--- src/rtl/decode_unit.sv ---
// Instruction decoder for the 16-bit SIMPLE-style CPU.
// Turns the fetched instruction word into registered datapath controls
// (ALU op, operand selects, immediate extension, write-back, memory, branch).
// Register read addresses are taken straight from the instruction by the
// register file, so only the write address is produced here.
module decode_unit (
    input  logic        clk,
    input  logic        rst_n,
    input  logic [15:0] command,
    output logic        se,
    output logic        ar,
    output logic        br,
    output logic [3:0]  s_alu,
    output logic        in,
    output logic        we,
    output logic [2:0]  wAdr,
    output logic        adr,
    output logic        w,
    output logic        pcl,
    output logic [2:0]  cond
);

    localparam logic [1:0] OP1_LD  = 2'b00;
    localparam logic [1:0] OP1_ST  = 2'b01;
    localparam logic [1:0] OP1_BR  = 2'b10;
    localparam logic [1:0] OP1_ALU = 2'b11;

    localparam logic [2:0] OP2_LI    = 3'b000;
    localparam logic [2:0] OP2_B     = 3'b100;
    localparam logic [2:0] OP2_BCOND = 3'b111;

    localparam logic [3:0] ALU_ADD = 4'b0000;
    localparam logic [3:0] ALU_MOV = 4'b0110;

    localparam logic [2:0] COND_ALWAYS = 3'b100;

    logic [1:0] op1;
    logic [2:0] op2;
    logic [3:0] op3;

    assign op1 = command[15:14];
    assign op2 = command[13:11];
    assign op3 = command[7:4];

    // Stage 0: combinational decode of the current instruction word
    logic       se_p0;
    logic       ar_p0;
    logic       br_p0;
    logic [3:0] s_alu_p0;
    logic       in_p0;
    logic       we_p0;
    logic [2:0] wadr_p0;
    logic       adr_p0;
    logic       w_p0;
    logic       pcl_p0;
    logic [2:0] cond_p0;

    // Decode the instruction fields into next-cycle control values (NOP by default)
    always_comb begin
        se_p0    = 1'b0;
        ar_p0    = 1'b0;
        br_p0    = 1'b0;
        s_alu_p0 = ALU_ADD;
        in_p0    = 1'b0;
        we_p0    = 1'b0;
        wadr_p0  = 3'b000;
        adr_p0   = 1'b0;
        w_p0     = 1'b0;
        pcl_p0   = 1'b0;
        cond_p0  = 3'b000;
        case (op1)
            OP1_ALU: begin
                case (op3)
                    4'b0000, 4'b0001, 4'b0010, 4'b0011, 4'b0100, 4'b0110: begin
                        s_alu_p0 = op3;
                        ar_p0    = 1'b1;
                        br_p0    = 1'b1;
                        we_p0    = 1'b1;
                        wadr_p0  = command[10:8];
                    end
                    4'b0101: begin
                        // CMP only updates flags, no register write-back
                        s_alu_p0 = op3;
                        ar_p0    = 1'b1;
                        br_p0    = 1'b1;
                    end
                    4'b1000, 4'b1001, 4'b1010, 4'b1011: begin
                        // Shift amount comes from the zero-extended command[3:0]
                        s_alu_p0 = op3;
                        ar_p0    = 1'b1;
                        we_p0    = 1'b1;
                        wadr_p0  = command[10:8];
                    end
                    4'b1100: begin
                        in_p0   = 1'b1;
                        we_p0   = 1'b1;
                        wadr_p0 = command[10:8];
                    end
                    4'b1101: begin
                        // OUT drives register B through the ALU as a pass-through
                        s_alu_p0 = ALU_MOV;
                        br_p0    = 1'b1;
                    end
                    default: ;
                endcase
            end
            OP1_LD: begin
                ar_p0   = 1'b1;
                se_p0   = 1'b1;
                adr_p0  = 1'b1;
                we_p0   = 1'b1;
                wadr_p0 = command[13:11];
            end
            OP1_ST: begin
                ar_p0  = 1'b1;
                se_p0  = 1'b1;
                adr_p0 = 1'b1;
                w_p0   = 1'b1;
            end
            default: begin
                case (op2)
                    OP2_LI: begin
                        s_alu_p0 = ALU_MOV;
                        se_p0    = 1'b1;
                        we_p0    = 1'b1;
                        wadr_p0  = command[10:8];
                    end
                    OP2_B: begin
                        se_p0   = 1'b1;
                        pcl_p0  = 1'b1;
                        cond_p0 = COND_ALWAYS;
                    end
                    OP2_BCOND: begin
                        // Condition codes 1xx are undefined for Bcond and decode as NOP
                        if (!command[10]) begin
                            se_p0   = 1'b1;
                            pcl_p0  = 1'b1;
                            cond_p0 = command[10:8];
                        end
                    end
                    default: ;
                endcase
            end
        endcase
    end

    // Stage 1: register the decoded controls; async reset clears them to NOP
    always_ff @(posedge clk or negedge rst_n) begin
        if (!rst_n) begin
            se    <= 1'b0;
            ar    <= 1'b0;
            br    <= 1'b0;
            s_alu <= 4'b0000;
            in    <= 1'b0;
            we    <= 1'b0;
            wAdr  <= 3'b000;
            adr   <= 1'b0;
            w     <= 1'b0;
            pcl   <= 1'b0;
            cond  <= 3'b000;
        end else begin
            se    <= se_p0;
            ar    <= ar_p0;
            br    <= br_p0;
            s_alu <= s_alu_p0;
            in    <= in_p0;
            we    <= we_p0;
            wAdr  <= wadr_p0;
            adr   <= adr_p0;
            w     <= w_p0;
            pcl   <= pcl_p0;
            cond  <= cond_p0;
        end
    end

endmodule

--- config.mk ---
export PLATFORM = asap7
export DESIGN_NAME = decode_unit
export DESIGN_NICKNAME = d
export VERILOG_FILES = /design/src/rtl/decode_unit.sv
export SDC_FILE = /design/constraint.sdc
export NUM_CORES = 1
export LEC_CHECK = 0
export ABC_AREA = 0
export ABC_CLOCK_PERIOD_IN_PS = 117
export BUFFER_PORTS_ARGS = -buffer_cell BUFx4_ASAP7_75t_R
export CAP_MARGIN = 40
export CELL_PAD_IN_SITES_DETAIL_PLACEMENT = 1
export CELL_PAD_IN_SITES_GLOBAL_PLACEMENT = 2
export CORE_AREA = 1.5 1.5 8 8.2
export CORNER = BC
export DETAILED_ROUTE_END_ITERATION = 10
export DIE_AREA = 0 0 9.5 9.7
export PLACE_DENSITY_LB_ADDON = 0.1
export RECOVER_POWER = 100
export SLEW_MARGIN = 40
export SYNTH_ARGS = -nofsm -noshare
export SYNTH_HDL_FRONTEND = slang
export SYNTH_SLANG_ARGS = --single-unit
--- constraint.sdc ---
# times in ps, capacitances in fF
create_clock -name clk -period 117 [get_ports clk]
set_clock_uncertainty 5 [all_clocks]
set_input_delay 0 -clock clk [delete_from_list [all_inputs] [get_ports clk]]
set_output_delay 0 -clock clk [all_outputs]
set_load 0.5 [all_outputs]
After elaboration in Yosys (flattened, before gate mapping)
Cells that the tools add are included.

Eq/ne operators: 16. Reductions and logical operators: 9. Muxes and demuxes: 25.

Operators by type and width (count): 4-bit equality test (second input constant) (6); 11-bit OR reduction (2); 4-bit case mux with 2 select lines (2); 4-bit by 3-bit equality test with 1-bit output (second input constant) (3); 3-bit two-way mux (4); 1-bit two-way mux (11); 3-bit case mux with 3 select lines (1); 4-bit by 2-bit equality test with 1-bit output (second input constant) (2); 1-bit case mux with 2 select lines (4); 8-bit OR reduction (1); 3-bit equality test (second input constant) (2); 3-bit case mux with 2 select lines (1); 4-bit by 1-bit equality test with 1-bit output (second input constant) (1); 4-bit zero test (1); 2-bit OR reduction (2); 3-bit zero test (1); 1-bit case mux with 3 select lines (1); 3-bit OR reduction (1); 2-bit by 1-bit equality test with 1-bit output (second input constant) (1); 2-bit equality test (second input constant) (1); 2-bit zero test (1); 2-bit two-way mux (1).

Flip-flop bits (word level): 18.

Depth between registers and ports, before layout
Word-level depth: 4. Gate-level depth with buffers: 5.

Least setup slack after synthesis
No wires, ideal clock.

Kind: input-to-reg. Start point: in command[15]. End point: reg wAdr[0]. Cell stages on the path: 5. Path slack: 16.8 ps. Buffers on the path: 2. Required time: 106.3 ps. Arrival time: 89.5 ps. Cell sequence: BUFx6f -> AND2x4 -> BUFx12f -> OA211x2 -> AO221x2.

Longest elaborated chain between the ends: 2.

Ends and longest elaborated chain: start, declared (RTL line 9) `input logic [15:0] command,`; 2-bit by 1-bit equality test with 1-bit output (tied with other cells) (RTL line 71) `case (op1)`; 3-bit case mux with 3 select lines * (RTL line 71); net wadr_p0[0] (RTL line 52) `logic [2:0] wadr_p0;`; end signal, assigned (RTL line 168) `wAdr <= wadr_p0;`; end, declared (RTL line 16) `output logic [2:0] wAdr,`.

Mark *: on every way through the listed nets, which the timed path passes. The rest lies on a longest branch.

Final worst setup path
Start point: reg cond[2]. End point: out cond[2].

RTL lines: start, declared (RTL line 20) `output logic [2:0] cond`; start signal, assigned (RTL line 172) `cond <= cond_p0;`.

No word-level cell between the ends.

==> impl_metrics.tcl <==
set metrics [dict create \
    drc 0 \
    utilization_pct 47.3 \
    synth_area_sq_um 12.6 \
    avgSynthCellArea_sq_um 0.148 \
    largest_register "s_alu" \
    io_buffers 31 \
    drv_cap 0 \
    dp_slack_ps 8.06 \
    clk_path_buf_depth 2 \
    drt_first_iter_violations 23 \
    die_area_sq_um 92.2 \
    crit_fanout 1 \
    grt_max_degree 19 \
    core.rowCount 24 \
    crit_type "flop to primary output" \
    synth_compound_gate_area_share_pct 16.3 \
    max_clock_freq_mhz 9570 \
    ys_warn_count 1 \
    postRouteAntennaNets 0 \
    max_stage_delay_ps 42 \
    start_kind "flop" \
    place.gp.congestion 0.477 \
    setup_violations 0 \
    cts_buffers 3 \
    ys_types 22 \
    crit_required_ps 112 \
    yosys.area_share.simple_pct 16.2 \
    synth-adder-area-share_pct 0 \
    timing.setup.tns_ps 0 \
    worstPathArrival_ps 100 \
    cts_root_buffer "BUFx2" \
    ys_ff_latch 18 \
    synth_comb_area_leader "compound AO/OA/AOI/OAI gates" \
    crit_slowest_cell "DFFASRHQNx1" \
    die_w_um 9.50 \
    postLayoutSetupSlackWorst_ps 12.5 \
    slew_headroom_pct 82.2 \
    power.leakage_nw 9.27 \
    detail_route.vias_per_cell 4.65 \
    clk_pin_slew_ps 23 \
    start_util_pct 30.0 \
    io_pins 36 \
    yosysSeqAreaShare_pct 54.1 \
    hp-start "command[15]" \
    drive_gt1_share_pct 50.3 \
    worstMarginPinSlew_ps 56.9 \
    vias 981 \
    cp-end-kind "primary output" \
    min_to "adr" \
    wl_per_cell_um 1.24 \
    num_antenna_cells 0 \
    htreeDepth 1 \
    rsz0062_at_grt "no" \
    dp_hpwl_um 200 \
    core-area_sq_um 42.0 \
    syn_inst 85 \
    cts_sinks 18 \
    first_pass_iters 2 \
    postCtsSetupRepairBufs 0 \
    hold_viol_final 0 \
    synth_top_area_cell "DFFASRHQNx1" \
    min_period_ps 105 \
    crit_chain "INVx1 > BUFx4" \
    hold_path.class "input port to flop" \
    layout.nets 182 \
    ctsHoldBuffers 28 \
    status "completed" \
    synth_top_area_share_pct 54.1 \
    reg.largest.list "s_alu x4, cond x3, wAdr x3" \
    grt_overflow_total 0 \
    largest_register_ffs 4 \
    grt_pass1_wl_um 432 \
    whs_path_depth 4 \
    finalCritPeriodShare_pct 89.3 \
    synth_xor_area_share_pct 0 \
    grt_pass1_vias 965 \
    ir_worst_vdd_uv 4160 \
    finalWirelength_um 262 \
    maxSlewViolCount 0 \
    die_h_um 9.70 \
    grt.total_usage_pct 3.62 \
    syn2layout_area_growth_pct 57.6 \
    cts_tree "built" \
    cts_resized 0 \
    p_per_area_mw_per_mm2 21200 \
    synthTopCellsByArea "DFFASRHQNx1 (54%), INVx1 (8.7%), AO221x2 (3.8%)" \
]
==> Yosys cell counts <==
cell and n:
INVx1 25, DFFASRHQNx1 18, AND2x2 4, OA211x2 4, AND5x1 3, AO221x2 3
AOI21x1 3, NAND2x1 3, NOR2x1 3, AND3x1 2, AND4x2 2, BUFx2 2
OA21x2 2, OAI21x1 2, OR3x1 2, AND2x4 1, AO211x2 1, AO21x1 1
BUFx12f 1, BUFx6f 1, OR2x2 1, TIEHIx1 1
==> metrics by stage <==
stage / hold WS [ps] / cells / instance area [sq um] / power (W)
finish: 0.558 / 211 / 19.9 / 0.000421
global route: 0.638 / 211 / 19.9 / 0.000437
CTS: 1.56 / 211 / 20.0 / 0.000425
detailed placement: 4.28 / 179 / 17.5 / 0.000265
global placement: 4.37 / 179 / 17.5 / 0.000265
floorplan: -21.9 / 102 / 13.4 / 0.000222
==> how the worst max path moves through the flow <==
stage                start  endpoint  slack, ps  cells after the start
2_1_floorplan  command[15]   wAdr[0]         17                      5
3_3_place_gp   command[11]   wAdr[2]          7                      4
3_5_place_dp   command[11]   wAdr[2]          8                      4
4_1_cts            cond[2]   cond[2]         11                      2
5_1_grt                 se        se          8                      2
6_report           cond[2]   cond[2]         12                      2
==> metal layers <==
layer | up-vias | global-route usage (%) | wire length, um
M7 | - | 0 | 0
M6 | 0 | 0 | 0
M5 | 0 | 2.17 | 15
M4 | 17 | 1.52 | 19
M3 | 46 | 6.74 | 121
M2 | 512 | 7.34 | 105
M1 | 406 | - | -
==> cell usage in the layout, fill, tap and decap left out <==
cell type	instances
AOI21x1	3
AND4x2	1
DFFASRHQNx1	18
INVx1	25
OR3x1	2
OAI21x1	2
BUFx4	31
AND4x1	1
AND5x1	3
BUFx8	1
BUFx2	33
OA211x2	4
OR2x2	1
NOR2x1	3
TIEHIx1	18
AND3x1	2
OA21x2	2
AO211x2	1
AO21x1	1
AND2x2	5
NAND2x1	3
AO221x2	3
==> power breakdown <==
group | switching [W] | internal, W | total [W]
Sequential | 0.00000296 | 0.000164 | 0.000167
Clock | 0.0000705 | 0.0000731 | 0.000144
Combinational | 0.0000477 | 0.0000627 | 0.000110
==> worst max-delay path, delay by kind of cell (launching register included) <==
kind / cells / cell delay (ps)
buffers and inverters: 2 / 24
flip-flops: 1 / 42
==> area by class of cell <==
cell class / count / area [sq um]
sequential: 18 / 6.82
timing repair buffer: 61 / 5.35
clock buffer: 4 / 0.394
fill: 306 / 22.1
tap: 48 / 1.40
inverter: 25 / 1.09
tie: 18 / 0.787
multi-input combinational: 37 / 4.02
==> cell families after synthesis <==
kind of cell	after synthesis
other cells	1
flops	18
buf+inv	29
compound gates	16
simple gates	21
Power figures use the tool's default switching activity.
